## src/rtl/imem_loader.sv

```systemverilog
`timescale 1ns/1ps
`default_nettype none
// ---------------------------------------------------------------------------
// imem_loader : byte-stream program loader for instruction memory; holds CPU
// in reset until the full image is written.           Revision 1.0
// ---------------------------------------------------------------------------
module imem_loader #(
  parameter int ADDR_W = 6
) (
  input  logic              CLK,
  input  logic              reset,
  input  logic              start,
  input  logic [ADDR_W:0]   num_words,
  input  logic              byte_valid,
  input  logic [7:0]        byte_data,
  output logic              byte_ready,
  output logic              imem_we,
  output logic [ADDR_W-1:0] imem_addr,
  output logic [31:0]       imem_wdata,
  output logic              cpu_reset,
  output logic              busy,
  output logic              done,
  output logic              error
);

  typedef enum logic [1:0] {
    S_IDLE  = 2'd0,
    S_RECV  = 2'd1,
    S_WRITE = 2'd2,
    S_DONE  = 2'd3
  } state_t;

  localparam logic [ADDR_W:0] DEPTH = {1'b1, {ADDR_W{1'b0}}};

  state_t              state_q, state_d;
  logic [ADDR_W:0]     n_q, n_d;
  logic [ADDR_W-1:0]   addr_q, addr_d;
  logic [1:0]          idx_q, idx_d;
  logic [31:0]         wdata_q, wdata_d;
  logic                error_q, error_d;
  logic                byte_ready_q, imem_we_q, busy_q, done_q, cpu_reset_q;

  always_comb begin
    state_d = state_q;
    n_d     = n_q;
    addr_d  = addr_q;
    idx_d   = idx_q;
    wdata_d = wdata_q;
    error_d = error_q;
    case (state_q)
      S_IDLE, S_DONE: begin
        if (start) begin
          if ((num_words != '0) && (num_words <= DEPTH)) begin
            n_d     = num_words;
            addr_d  = '0;
            idx_d   = '0;
            error_d = 1'b0;
            state_d = S_RECV;
          end else begin
            error_d = 1'b1;
            state_d = S_IDLE;
          end
        end
      end
      S_RECV: begin
        if (byte_valid) begin
          wdata_d[{idx_q, 3'b000} +: 8] = byte_data;
          idx_d = idx_q + 2'd1;
          if (idx_q == 2'd3) state_d = S_WRITE;
        end
      end
      S_WRITE: begin
        // n_q is at least 1 here, so N-1 never underflows
        if ({1'b0, addr_q} == (n_q - (ADDR_W+1)'(1))) begin
          state_d = S_DONE;
        end else begin
          addr_d  = addr_q + ADDR_W'(1);
          state_d = S_RECV;
        end
      end
      default: state_d = S_IDLE;
    endcase
  end

  // Outputs are registered from the next state so they track state_q exactly
  always_ff @(posedge CLK or negedge reset) begin
    if (!reset) begin
      state_q      <= S_IDLE;
      n_q          <= '0;
      addr_q       <= '0;
      idx_q        <= '0;
      wdata_q      <= '0;
      error_q      <= 1'b0;
      byte_ready_q <= 1'b0;
      imem_we_q    <= 1'b0;
      busy_q       <= 1'b0;
      done_q       <= 1'b0;
      cpu_reset_q  <= 1'b1;
    end else begin
      state_q      <= state_d;
      n_q          <= n_d;
      addr_q       <= addr_d;
      idx_q        <= idx_d;
      wdata_q      <= wdata_d;
      error_q      <= error_d;
      byte_ready_q <= (state_d == S_RECV);
      imem_we_q    <= (state_d == S_WRITE);
      busy_q       <= (state_d == S_RECV) || (state_d == S_WRITE);
      done_q       <= (state_d == S_DONE);
      cpu_reset_q  <= (state_d != S_DONE);
    end
  end

  assign byte_ready = byte_ready_q;
  assign imem_we    = imem_we_q;
  assign imem_addr  = addr_q;
  assign imem_wdata = wdata_q;
  assign cpu_reset  = cpu_reset_q;
  assign busy       = busy_q;
  assign done       = done_q;
  assign error      = error_q;

endmodule
`default_nettype wire

```

## config.mk

```make
export PLATFORM = ihp-sg13g2
export DESIGN_NAME = imem_loader
export DESIGN_NICKNAME = d
export VERILOG_FILES = /design/src/rtl/imem_loader.sv
export SDC_FILE = /design/constraint.sdc
export NUM_CORES = 1
export LEC_CHECK = 0
export BUFFER_PORTS_ARGS = -buffer_cell sg13g2_buf_2
export CORE_MARGIN = 20
export CORE_UTILIZATION = 45
export CTS_BUF_LIST = sg13g2_buf_8
export DETAILED_ROUTE_END_ITERATION = 10
export PLACE_DENSITY = 0.77
export SYNTH_ARGS = -nofsm -noshare
export SYNTH_HDL_FRONTEND = slang
export SYNTH_SLANG_ARGS = --single-unit
```

## constraint.sdc

```tcl
create_clock -name CLK -period 2 [get_ports CLK]
set_input_delay 0.2 -clock CLK [delete_from_list [all_inputs] [get_ports CLK]]
set_output_delay 0.2 -clock CLK [all_outputs]
set_load 0.03 [all_outputs]
```

## ihp-sg13g2_excerpts/config.mk

```make
# Excerpt of ihp-sg13g2/config.mk
# The design's config.mk overrides what is set with ?=.
export DONT_USE_CELLS += \
sg13g2_lgcp_1 \
sg13g2_sighold \
sg13g2_slgcp_1 \
sg13g2_dfrbp_2
export CORE_MARGIN ?= 17.5
export PLACE_DENSITY ?= 0.65
export MIN_ROUTING_LAYER    ?= Metal2
export MAX_ROUTING_LAYER    ?= Metal5
```

## ihp-sg13g2_excerpts/tech.lef

```lef
# Excerpt of ihp-sg13g2/lef/sg13g2_tech.lef
LAYER Metal2
  TYPE ROUTING ;
  DIRECTION VERTICAL ;
  PITCH 0.48 ;
  WIDTH 0.20 ;
END Metal2
LAYER Metal3
  TYPE ROUTING ;
  DIRECTION HORIZONTAL ;
  PITCH 0.42 ;
  WIDTH 0.20 ;
END Metal3
LAYER Metal4
  TYPE ROUTING ;
  DIRECTION VERTICAL ;
  PITCH 0.48 ;
  WIDTH 0.20 ;
END Metal4
LAYER Metal5
  TYPE ROUTING ;
  DIRECTION HORIZONTAL ;
  PITCH 0.42 ;
  WIDTH 0.20 ;
END Metal5
# Excerpt of ihp-sg13g2/lef/sg13g2_stdcell.lef
SITE CoreSite
  CLASS CORE ;
  SIZE 0.48 BY 3.78 ;
END CoreSite
```

## ihp-sg13g2_excerpts/setRC.tcl

```tcl
# Excerpt of ihp-sg13g2/setRC.tcl
# Resistance in kohm and capacitance in pF, per um of wire. Final timing uses extracted values instead.
set_layer_rc -layer Metal2 -resistance 2.53519E-03 -capacitance 1.69121E-04
set_layer_rc -layer Metal3 -resistance 1.54329E-03 -capacitance 1.82832E-04
set_layer_rc -layer Metal4 -resistance 6.31424E-04 -capacitance 1.66454E-04
set_layer_rc -layer Metal5 -resistance 6.84051E-04 -capacitance 8.57431E-05
set_wire_rc -signal -resistance 2.07259E-03 -capacitance 1.73072E-04
set_wire_rc -clock -resistance 2.48603E-03 -capacitance 1.44812E-04
```

## ihp-sg13g2_excerpts/cells.lib

```liberty
/* Excerpt of the cell library that the flow read, with its values unchanged. It holds, for a
   selection of cell families, the type with the most total area after synthesis (run 1). It also
   covers part of the worst setup path after synthesis (run 1). Some of that path's arcs have their
   delay table, with only the index points near the path's slews and loads. Where several tables fit
   an arc's edges, the slowest sets its delay; tables that set no delay on this path are left out.
   Everything else is left out. */
/* ihp-sg13g2/lib/sg13g2_stdcell_typ_1p20V_25C.lib */
library (sg13g2_stdcell_typ_1p20V_25C) {
  delay_model : table_lookup;
  capacitive_load_unit (1,pf);
  leakage_power_unit : "1pW";
  time_unit : "1ns";
  voltage_unit : "1V";
  nom_temperature : 25;
  nom_voltage : 1.2;
  operating_conditions (sg13g2_stdcell_typ_1p20V_25C) {
    process : 1;
    temperature : 25;
    voltage : 1.2;
  }
  lu_table_template (TIMING_DELAY_7x7ds1) {
    variable_1 : input_net_transition;
    variable_2 : total_output_net_capacitance;
  }
  cell (sg13g2_dfrbpq_1) {
    area : 48.9888;
    cell_leakage_power : 510.516;
    pin (Q) {
      direction : "output";
      function : "IQ";
      max_capacitance : 0.3;
    }
    pin (CLK) {
      direction : "input";
      capacitance : 0.00276968;
    }
    pin (D) {
      direction : "input";
      capacitance : 0.00141962;
    }
    pin (RESET_B) {
      direction : "input";
      capacitance : 0.00508666;
    }
    ff (IQ,IQN) {
      clear : "RESET_B'";
      clocked_on : "CLK";
      next_state : "D";
    }
  }
  cell (sg13g2_mux2_1) {
    area : 18.144;
    cell_leakage_power : 246.339;
    pin (X) {
      direction : "output";
      function : "(!S*A0)+(S*A1)";
      max_capacitance : 0.3;
      timing () {
        related_pin : "S";
        timing_sense : negative_unate;
        timing_type : combinational;
        when : "(A0 * !A1)";
        cell_fall (TIMING_DELAY_7x7ds1) {
          index_1 ("0.0186, 0.0966");
          index_2 ("0.001, 0.0234, 0.039");
          values ( \
            "0.138607, 0.204684, 0.240811", \
            "0.171992, 0.237997, 0.274246" \
          );
        }
      }
    }
    pin (A0) {
      direction : "input";
      capacitance : 0.00278055;
    }
    pin (A1) {
      direction : "input";
      capacitance : 0.00288461;
    }
    pin (S) {
      direction : "input";
      capacitance : 0.00505031;
    }
  }
  cell (sg13g2_nand4_1) {
    area : 10.8864;
    pin (Y) {
      direction : "output";
      function : "!(A*B*C*D)";
      max_capacitance : 0.3;
      timing () {
        related_pin : "D";
        timing_sense : negative_unate;
        timing_type : combinational;
        cell_fall (TIMING_DELAY_7x7ds1) {
          index_1 ("0.0186, 0.0966");
          index_2 ("0.001, 0.0234");
          values ( \
            "0.0829563, 0.26089", \
            "0.108794, 0.289985" \
          );
        }
      }
    }
    pin (A) {
      direction : "input";
      capacitance : 0.00287103;
    }
    pin (B) {
      direction : "input";
      capacitance : 0.00301034;
    }
    pin (C) {
      direction : "input";
      capacitance : 0.00302907;
    }
    pin (D) {
      direction : "input";
      capacitance : 0.00299934;
    }
  }
  cell (sg13g2_nor2_1) {
    area : 7.2576;
    cell_leakage_power : 82.9235;
    pin (Y) {
      direction : "output";
      function : "!(A+B)";
      max_capacitance : 0.3;
    }
    pin (A) {
      direction : "input";
      capacitance : 0.00304068;
    }
    pin (B) {
      direction : "input";
      capacitance : 0.00291906;
    }
  }
  cell (sg13g2_o21ai_1) {
    area : 9.072;
    pin (Y) {
      direction : "output";
      function : "!((A1+A2)*B1)";
      max_capacitance : 0.3;
      timing () {
        related_pin : "A1";
        timing_sense : negative_unate;
        timing_type : combinational;
        cell_rise (TIMING_DELAY_7x7ds1) {
          index_1 ("0.0186, 0.0966");
          index_2 ("0.001, 0.0234");
          values ( \
            "0.0668415, 0.223627", \
            "0.0953483, 0.256032" \
          );
        }
      }
    }
    pin (A1) {
      direction : "input";
      capacitance : 0.00337155;
    }
    pin (A2) {
      direction : "input";
      capacitance : 0.0033406;
    }
    pin (B1) {
      direction : "input";
      capacitance : 0.00320963;
    }
  }
  cell (sg13g2_xnor2_1) {
    area : 14.5152;
    pin (Y) {
      direction : "output";
      function : "!(A^B)";
      max_capacitance : 0.3;
      timing () {
        related_pin : "A";
        timing_sense : positive_unate;
        timing_type : combinational;
        when : "B";
        cell_rise (TIMING_DELAY_7x7ds1) {
          index_1 ("0.0966, 0.174");
          index_2 ("0.001, 0.0234");
          values ( \
            "0.10391, 0.172873", \
            "0.125105, 0.195179" \
          );
        }
      }
    }
    pin (A) {
      direction : "input";
      capacitance : 0.00562179;
    }
    pin (B) {
      direction : "input";
      capacitance : 0.00508831;
    }
  }
}
```

* Use of the excerpt's cells after synthesis (run 1)
** Instances and area
- dfrbpq_1 :: count 55, area of all instances 2694.4 sq um
- mux2_1 :: count 44, area of all instances 798.3 sq um
- nor2_1 :: count 12, area of all instances 87.1 sq um
- o21ai_1 :: count 7, area of all instances 63.5 sq um
- nand4_1 :: count 5, area of all instances 54.4 sq um
- xnor2_1 :: count 2, area of all instances 29.0 sq um
- other types (23) :: count 64, area of all instances 667.7 sq um
- all cells :: count 189, area of all instances 4394.4 sq um

* Worst setup path after synthesis (run 1), arc by arc
No wires, ideal clock.
** Start of the path
- Kind :: reg-to-reg
- Launch clock arrival :: 0.0000 ns
** Arcs
- dfrbpq_1 :: pins CLK to Q, edges rise to rise, input slew 0.0000 ns, fanout 3, load 0.0386 pF, arc delay 0.2546 ns, output arrival 0.2546 ns
- xnor2_1 :: pins A to Y, edges rise to rise, input slew 0.1639 ns, fanout 2, load 0.0080 pF, arc delay 0.1442 ns, output arrival 0.3987 ns
- mux2_2 :: pins S to X, edges rise to fall, input slew 0.1080 ns, fanout 1, load 0.0033 pF, arc delay 0.2004 ns, output arrival 0.5991 ns
- o21ai_1 :: pins A1 to Y, edges fall to rise, input slew 0.0376 ns, fanout 1, load 0.0031 pF, arc delay 0.0887 ns, output arrival 0.6878 ns
- nand4_1 :: pins D to Y, edges rise to fall, input slew 0.0724 ns, fanout 1, load 0.0036 pF, arc delay 0.1212 ns, output arrival 0.8091 ns
- buf_4 :: pins A to X, edges fall to fall, input slew 0.0796 ns, fanout 8, load 0.0234 pF, arc delay 0.1074 ns, output arrival 0.9165 ns
- nand4_1 :: pins C to Y, edges fall to rise, input slew 0.0345 ns, fanout 1, load 0.0051 pF, arc delay 0.0520 ns, output arrival 0.9685 ns
- mux2_1 :: pins S to X, edges rise to fall, input slew 0.0613 ns, fanout 1, load 0.0014 pF, arc delay 0.1581 ns, output arrival 1.1266 ns
** End of the path
- Arrival :: 1.1266 ns
- Required time :: 1.8782 ns
- Path slack :: 0.7515 ns

==> results.yml, run 1 <==
final_layout:
  final_cell_area_sq_mm: 0.00521
  drive_gt1_frac: 0.313
  stdcell_count: 268
  n_antenna_cell: 0
  nets: 288
  final_core_util: 0.560
  multi_input_area_sq_mm: 0.00157
  fill_cells: 476
  area_delta_synth_final_pct: 18.6
  seq_area_sq_mm: 0.00269
synthesis:
  syn_inst: 189
  synth_warnings: 1
  synth.cell_area_sq_mm: 0.00439
  synth-seq-cells: 55
  yosys-top-cells-area: "dfrbpq_1, mux2_1, nor2_1"
  synth.largest_area_cell: "dfrbpq_1"
  synth.distinct_cells: 29
  avgSynthCellArea_sq_um: 23.3
  syn_nets: 208
  synth.top_cell.area_share: 0.613
  ys_seq_area_frac: 0.613
detailed_routing:
  wirelength_um: 7710
  num_vias: 1584
  post_drt_via_cell_ratio: 5.91
  drt_iter0_drc: 82
  ant_nets: 0
  drc: 0
  detail_route.wl_per_cell_um: 28.8
  dr.pass1.iters: 4
timing:
  hold_viol_final: 0
  drv_slew: 0
  min_period_ps: 1530
  fin_setup_tns_ps: 0
  drv_fanout: 0
  fmax_mhz: 654
  fin_crit_sh: 0.765
  slew_headroom: 0.822
  rsz0062_at_grt: "no"
  finClkSkew_ps: 3.67
  final-setup-viol-count: 0
  worst_slew_pin_slew_ps: 448
clock_network:
  post_cts_resized: 0
  cts-hold-fix-buffers: 0
  postCtsSetupBuffers: 0
  clk_pin_slew_worst_paths_ps: 30
  cts-root-buf: "buf_8"
  clock_sinks: 55
  numCtsBuffers: 9
  clkLatencyLatePin_ps: 180
  cts_tree: "done"
  cts_max_path_buffers: 2
  cts_htree_levels: 3
floorplanning:
  io_pins: 63
  fp.dieH_um: 139
  initial_utilization: 0.473
  well_tap_count: 0
  rows: 25
  fp.dieArea_sq_mm: 0.0193
  core_sq_mm: 0.00930
  die_w_um: 139
hold_path:
  min_path_type: "in2reg"
setup_path:
  timing.setup.critical_path_class: "reg2reg"
  cp-start-kind: "flop"
  crit_required_ps: 2060
  endpoint_kind: "flop"
  critPathArrivalTime_ps: 1590
  crit_fanout: 8
grt:
  grt_pass1_wl_um: 11900
  antenna_found_initial: 0
  grt_max_degree: 9
  grt_use_total: 0.0569
  grt_pass1_vias: 1714
  overflow: 0
pwr:
  ir_drop_mv: 5.18
  power_density_mw_per_mm2: 817
  leakage_nw: 291
status:
  outcome: "finished clean"
placement:
  port_buffers: 62
  place_hpwl_um: 6170
  placed_cell_area_sq_mm: 0.00499
  dp_cells: 258
  routabilityCongestion: 0.505
job:
  cap_violations: 0
critical path: stages (launching register included):
cell and delay, ps:
dfrbpq_1 210, xnor2_1 130, mux2_2 200, o21ai_1 110, nand4_1 400, nand4_1 170
mux2_1 190
metal layers:
layer | up-vias | global-route usage | wire length (um)
Metal5 | - | 0 | 0
Metal4 | 0 | 0 | 83
Metal3 | 6 | 0.0872 | 3290
Metal2 | 712 | 0.148 | 4330
Metal1 | 866 | - | -
flip-flops by register name (all words and copies together), names as in the netlist, 2 cells and up:
signal / flops
idx_q: 2
imem_wdata: 32
imem_addr: 6
n_q: 7
state_q: 2
layout make-up:
cell class | count | area share
clock buffers | 9 | 0.0407
clock inverters | 1 | 0.00104
inverters | 14 | 0.0146
multi-input cells | 115 | 0.301
flip-flops and latches | 55 | 0.517
repair buffers | 74 | 0.125
cell usage in the layout (no fill, tap or decap), types with 2 or more instances in the layout:
| cell type | synthesis | routed |
|---|---|---|
| buf_2 | 2 | 64 |
| dfrbpq_1 | 55 | 55 |
| mux2_1 | 44 | 44 |
| inv_1 | 14 | 15 |
| nor2_1 | 12 | 12 |
| buf_1 | 1 | 10 |
| buf_8 | 0 | 9 |
| nand3_1 | 7 | 7 |
| o21ai_1 | 7 | 7 |
| nand2b_1 | 5 | 5 |
| nand4_1 | 5 | 5 |
| nor2b_1 | 4 | 4 |
| nor3_2 | 4 | 4 |
| nand2_1 | 4 | 4 |
| mux2_2 | 4 | 4 |
| a21o_1 | 3 | 3 |
| a21oi_1 | 2 | 2 |
| xor2_1 | 2 | 2 |
| xnor2_1 | 2 | 2 |
power by group:
part	switching, mW	internal [mW]
Clock	0.246	0.332
Sequential	0.198	2.15
Combinational	0.714	0.616
synth_stat cells:
cell	instances
dfrbpq_1	55
mux2_1	44
inv_1	14
nor2_1	12
nand3_1	7
o21ai_1	7
nand2b_1	5
nand4_1	5
mux2_2	4
nand2_1	4
nor2b_1	4
nor3_2	4
a21o_1	3
a21oi_1	2
buf_2	2
buf_4	2
xnor2_1	2
xor2_1	2
a221oi_1	1
a22oi_1	1
and2_1	1
and4_1	1
buf_1	1
nand2_2	1
nand3b_1	1
nor4_1	1
nor4_2	1
or3_1	1
or3_2	1
metrics by stage:
step	setup WS, ps	power [mW]	hold slack [ps]
finish	471	4.26	223
global route	360	4.46	212
CTS	468	4.31	213
detailed placement	470	3.72	309
global placement	501	3.69	308
floorplan	752	3.24	297
final timing paths:
kind	start	to	slack, ps	cells after the start
worst min register to register	imem_wdata[22]	imem_wdata[22]	310	1
worst max register to register	imem_addr[2]	imem_addr[5]	470	6
worst max-delay path	imem_addr[2]	imem_addr[5]	470	6
worst min-delay path	num_words[6]	n_q[6]	220	2
max in group asynchronous	reset	n_q[4]	1180	4
min in group asynchronous	reset	done	240	1
logic make-up (layout without fill, tap and decap cells):
| group | Yosys count | after routing | synth area share |
|---|---|---|---|
| compound gates | 14 | 14 | 0.0330 |
| xor+xnor | 4 | 4 | 0.0132 |
| buf+inv | 19 | 98 | 0.0297 |
| flops | 55 | 55 | 0.613 |
| mux | 48 | 48 | 0.200 |
| simple gates | 49 | 49 | 0.111 |
Power figures use the tool's default switching activity.
==> inputs of run 2 (changes only) <==
Clock period 2 ns to 1.5 ns, I/O delays scaled along.
==> run 2 against run 1 <==
Hold slack worse by 45 ps; clock skew barely moved; cell count up 1.5%; sequential power increased by 33%; via count shrank 0.25%; global-route usage shrank 0.094 points; wire length rose by 0.82%; first-iteration DRC count up 9.8%; die area stayed put; clock-buffer cell count unchanged; clock power rose by 35%.
==> results.yml, run 2 (synthesis gave the netlist of run 1 again) <==
timing:
  drv_slew: 0
  fmax_mhz: 754
  fin_setup_tns_ps: 0
  finClkSkew_ps: 3.19
  final-setup-viol-count: 0
  hold_viol_final: 0
  drv_fanout: 0
  rsz0062_at_grt: "no"
  worst_slack_ps: 174
  worst_slew_pin_slew_ps: 262
  min_period_ps: 1330
  fin_crit_sh: 0.884
  slew_headroom: 0.895
setup_path:
  crit_path_cell_trace: "xnor2_1, mux2_2, o21ai_1, nand4_1, buf_1, mux2_2, o21ai_1"
  endpoint_kind: "flop"
  cp_top_family: "multiplexers"
  slowest_stage: "dfrbpq_1"
  crit_fanout: 8
  critPathArrivalTime_ps: 1370
  critPathBufInv: 1
  cp-start-kind: "flop"
  crit_required_ps: 1540
  slowest_delay_ps: 210
  timing.setup.critical_path_class: "reg2reg"
grt:
  grt_pass1_wl_um: 11800
  antenna_found_initial: 0
  overflow: 0
  grt_max_degree: 9
  grt_pass1_vias: 1750
  grt_use_total: 0.0559
final_layout:
  n_antenna_cell: 0
  fill_cells: 492
  final_core_util: 0.566
  mostFrequentLayoutCells: "buf_2, dfrbpq_1, mux2_1"
  final_common_cell: "buf_2"
  largest_reg_flops: 32
  drive_gt1_frac: 0.320
  nets: 292
  area_delta_synth_final_pct: 19.7
  final_cell_area_sq_mm: 0.00526
clock_network:
  cts-hold-fix-buffers: 0
  post_cts_resized: 0
  cts_max_path_buffers: 2
  cts-root-buf: "buf_8"
  clkLatencyLatePin_ps: 170
  clk_pin_slew_worst_paths_ps: 30
  cts_htree_levels: 3
  cts_tree: "done"
  numCtsBuffers: 9
  postCtsSetupBuffers: 0
  clock_sinks: 55
floorplanning:
  fp.dieH_um: 139
  die_w_um: 139
  well_tap_count: 0
  fp.dieArea_sq_mm: 0.0193
  initial_utilization: 0.473
  core_sq_mm: 0.00930
  io_pins: 63
  rows: 25
placement:
  dp_worst_setup_slack_ps: 156
  routabilityCongestion: 0.512
  port_buffers: 62
  placed_cell_area_sq_mm: 0.00504
  place_hpwl_um: 6130
detailed_routing:
  drt_iter0_drc: 90
  drc: 0
  post_drt_via_cell_ratio: 5.81
  wirelength_um: 7770
  num_vias: 1580
  dr.pass1.iters: 4
  ant_nets: 0
  detail_route.wl_per_cell_um: 28.6
pwr:
  combinationalPowerShare: 0.318
  leakage_nw: 286
  power_density_mw_per_mm2: 1090
  ir_drop_mv: 9.63
  seqPwrFrac: 0.545
  p_int_mw: 4.15
  switchingPower_mw: 1.57
  switching_share: 0.274
  p_clk_frac: 0.137
hold_path:
  min_path_type: "in2reg"
status:
  outcome: "finished clean"
job:
  cap_violations: 0
## run 2: cell types whose count changed in the layout (fill, tap and decap cells not counted)
cell,previous run,this run
buf_1,10,11
buf_2,64,66
buf_8,9,10
## run 2: power by group through the flow
stage	sequential, mW	combinational [mW]	clock, mW
floorplan	3.55	0.775	0
global placement	3.12	1.81	0
finish	3.12	1.82	0.783
detailed placement	3.14	1.84	0
CTS	3.13	1.85	0.802
global route	3.17	1.95	0.845
## run 2: layer usage
metal   vias up  routed length, um  track usage
Metal1      874                  -            -
Metal2      700               4450        0.145
Metal3        6               3310       0.0858
Metal4        0                 16            0
Metal5        -                  0            0
## run 2: worst paths after layout
path                               startpoint        endpoint  slack (ps)  depth (start not counted)
worst min-delay path             num_words[1]          n_q[1]         180                          2
max in group asynchronous               reset          n_q[0]         810                          3
worst min register to register  imem_wdata[6]   imem_wdata[6]         310                          1
worst max register to register   imem_addr[2]      state_q[1]         170                          7
min in group asynchronous               reset  imem_wdata[12]         210                          1
worst max-delay path             imem_addr[2]      state_q[1]         170                          7
## run 2: worst register-to-register path, stage delays in order, from the launching register on
cell and delay (ps):
dfrbpq_1 210, xnor2_1 140, mux2_2 210, o21ai_1 120
nand4_1 130, buf_1 150, mux2_2 170, o21ai_1 80
## run 2: cell type report
type	count	area, sq um	share of cell area
inverter	14	76.2	0.0145
clock buffer	9	212	0.0404
sequential	55	2690	0.512
multi-input combinational	115	1570	0.298
clock inverter	1	5.44	0.00103
timing repair buffer	78	702	0.133
## run 2: stage by stage
| stage | std cells | hold WS (ps) | power, mW |
|---|---|---|---|
| 3_3_place_gp | 262 | 307 | 4.93 |
| 4_1_cts | 272 | 168 | 5.78 |
| 2_1_floorplan | 189 | 247 | 4.32 |
| 5_1_grt | 272 | 169 | 5.96 |
| 6_report | 272 | 178 | 5.72 |
| 3_5_place_dp | 262 | 310 | 4.99 |
==> inputs of run 3 (changes only) <==
Settings changed: GPL_TIMING_DRIVEN set to 0.
==> run 3 against run 2 <==
Total power shrank 0.37%; via count shrank 0.32%; clock-buffer cell count is the same; register-to-register slack lost 70 ps; die area is the same; global-route usage grew 0.20 points; wire length grew 1.9%; cell count shrank 0.37%; final area shrank 0.21%; utilization shrank 0.12 points; critical endpoint is now n_q[3]; highest routed layer unchanged.
==> results.yml, run 3 (synthesis gave the netlist of run 1 again) <==
detailed_routing:
  dr.max_layer_used: "Metal4"
  ant_nets: 0
  metal4_length_um: 42
  drc: 0
  drt_iter0_drc: 89
  num_vias: 1575
  wirelength_um: 7920
  metal2_length_um: 4550
  post_drt_via_cell_ratio: 5.81
  route.metal3.wl_um: 3330
  dr.pass1.iters: 4
  detail_route.wl_per_cell_um: 29.2
final_layout:
  seq_area_sq_mm: 0.00269
  fill_cells: 469
  mostFrequentLayoutCells: "buf_2, dfrbpq_1, mux2_1"
  multi_input_area_sq_mm: 0.00157
  final_cell_area_sq_mm: 0.00525
  largest_reg_flops: 32
  stdcell_count: 271
  n_antenna_cell: 0
  nets: 291
  drive_gt1_frac: 0.321
  final_common_cell: "buf_2"
  area_delta_synth_final_pct: 19.4
grt:
  grt_use_total: 0.0580
  grt_max_degree: 9
  grt_pass1_wl_um: 12200
  antenna_found_initial: 0
  overflow: 0
  grt_pass1_vias: 1759
floorplanning:
  well_tap_count: 0
  fp.dieArea_sq_mm: 0.0193
  initial_utilization: 0.473
  io_pins: 63
  core_sq_mm: 0.00930
  die_w_um: 139
  fp.dieH_um: 139
  rows: 25
timing:
  final-setup-viol-count: 0
  finClkSkew_ps: 3.57
  fin_crit_sh: 0.930
  slew_headroom: 0.821
  drv_slew: 0
  rsz0062_at_grt: "no"
  fmax_mhz: 717
  worst_slew_pin_slew_ps: 449
  drv_fanout: 0
  min_period_ps: 1390
  fin_setup_tns_ps: 0
  hold_viol_final: 0
clock_network:
  cts_htree_levels: 3
  postCtsSetupBuffers: 0
  cts-hold-fix-buffers: 0
  clk_pin_slew_worst_paths_ps: 30
  clock_sinks: 55
  cts_max_path_buffers: 2
  cts_tree: "done"
  post_cts_resized: 0
  clkLatencyLatePin_ps: 170
  numCtsBuffers: 9
  cts-root-buf: "buf_8"
placement:
  port_buffers: 62
  placed_cell_area_sq_mm: 0.00503
  routabilityCongestion: 0.507
  dp_cells: 261
  place_hpwl_um: 6220
pwr:
  ir_drop_mv: 4.98
  power_density_mw_per_mm2: 1090
  leakage_nw: 290
setup_path:
  timing.setup.critical_path_class: "reg2reg"
  endpoint_kind: "flop"
  crit_fanout: 8
  cp-start-kind: "flop"
  startpoint: "state_q[0]"
  critPathArrivalTime_ps: 1450
  crit_required_ps: 1560
  r2r-start: "state_q[0]"
hold_path:
  min_path_type: "in2reg"
  hp-start: "num_words[6]"
job:
  cap_violations: 0
status:
  outcome: "finished clean"
==> run 3: cell types whose count changed in the layout (fill, tap and decap cells not counted) <==
| cell | previous run | this run |
|---|---|---|
| buf_4 | 0 | 2 |
| buf_2 | 66 | 65 |
| buf_8 | 10 | 9 |
| buf_1 | 11 | 10 |
==> run 3: worst max-delay path: stages, from the launching register on <==
cell	delay, ps
dfrbpq_1	220
nor2b_1	140
nor2_1	100
and4_1	170
buf_2	110
buf_4	110
buf_1	210
mux2_1	210
==> run 3: stage by stage <==
step / util / power, mW / setup slack [ps] / hold WS, ps
detailed placement: 0.541 / 4.98 / 24.0 / 309
floorplan: - / 4.32 / 252 / 247
CTS: 0.564 / 5.77 / 12.4 / 166
global placement: 0.533 / 4.90 / 150 / 308
global route: 0.564 / 5.96 / 23.5 / 166
finish: 0.564 / 5.70 / 105 / 175
==> run 3: path summary, 6_finish.rpt <==
check,endpoint,slack (ps),cells past startpoint
worst max-delay path,n_q[3],110,7
worst min-delay path,n_q[6],180,2
worst max register to register,n_q[3],110,7
worst min register to register,imem_wdata[15],310,1
max in group asynchronous,imem_wdata[24],790,3
min in group asynchronous,imem_wdata[3],330,2
==> run 3: per-layer routing <==
layer / vias to the layer above / GRT usage
Metal1: 874 / -
Metal2: 690 / 0.151
Metal3: 11 / 0.0887
Metal4: 0 / 0
Metal5: - / 0
==> run 3: final cells by class <==
| class | count | area share |
|---|---|---|
| Buffer | 5 | 0.0104 |
| Clock buffer | 9 | 0.0404 |
| Clock inverter | 1 | 0.00104 |
| Inverter | 14 | 0.0145 |
| Multi-Input combinational cell | 115 | 0.299 |
| Sequential cell | 55 | 0.513 |
| Timing Repair Buffer | 72 | 0.121 |
==> run 3: where the power goes <==
group	total (mW)	switching, mW	internal, mW
Sequential	3.13	0.261	2.87
Clock	0.772	0.328	0.443
Combinational	1.80	0.965	0.833
Total	5.70	1.55	4.14
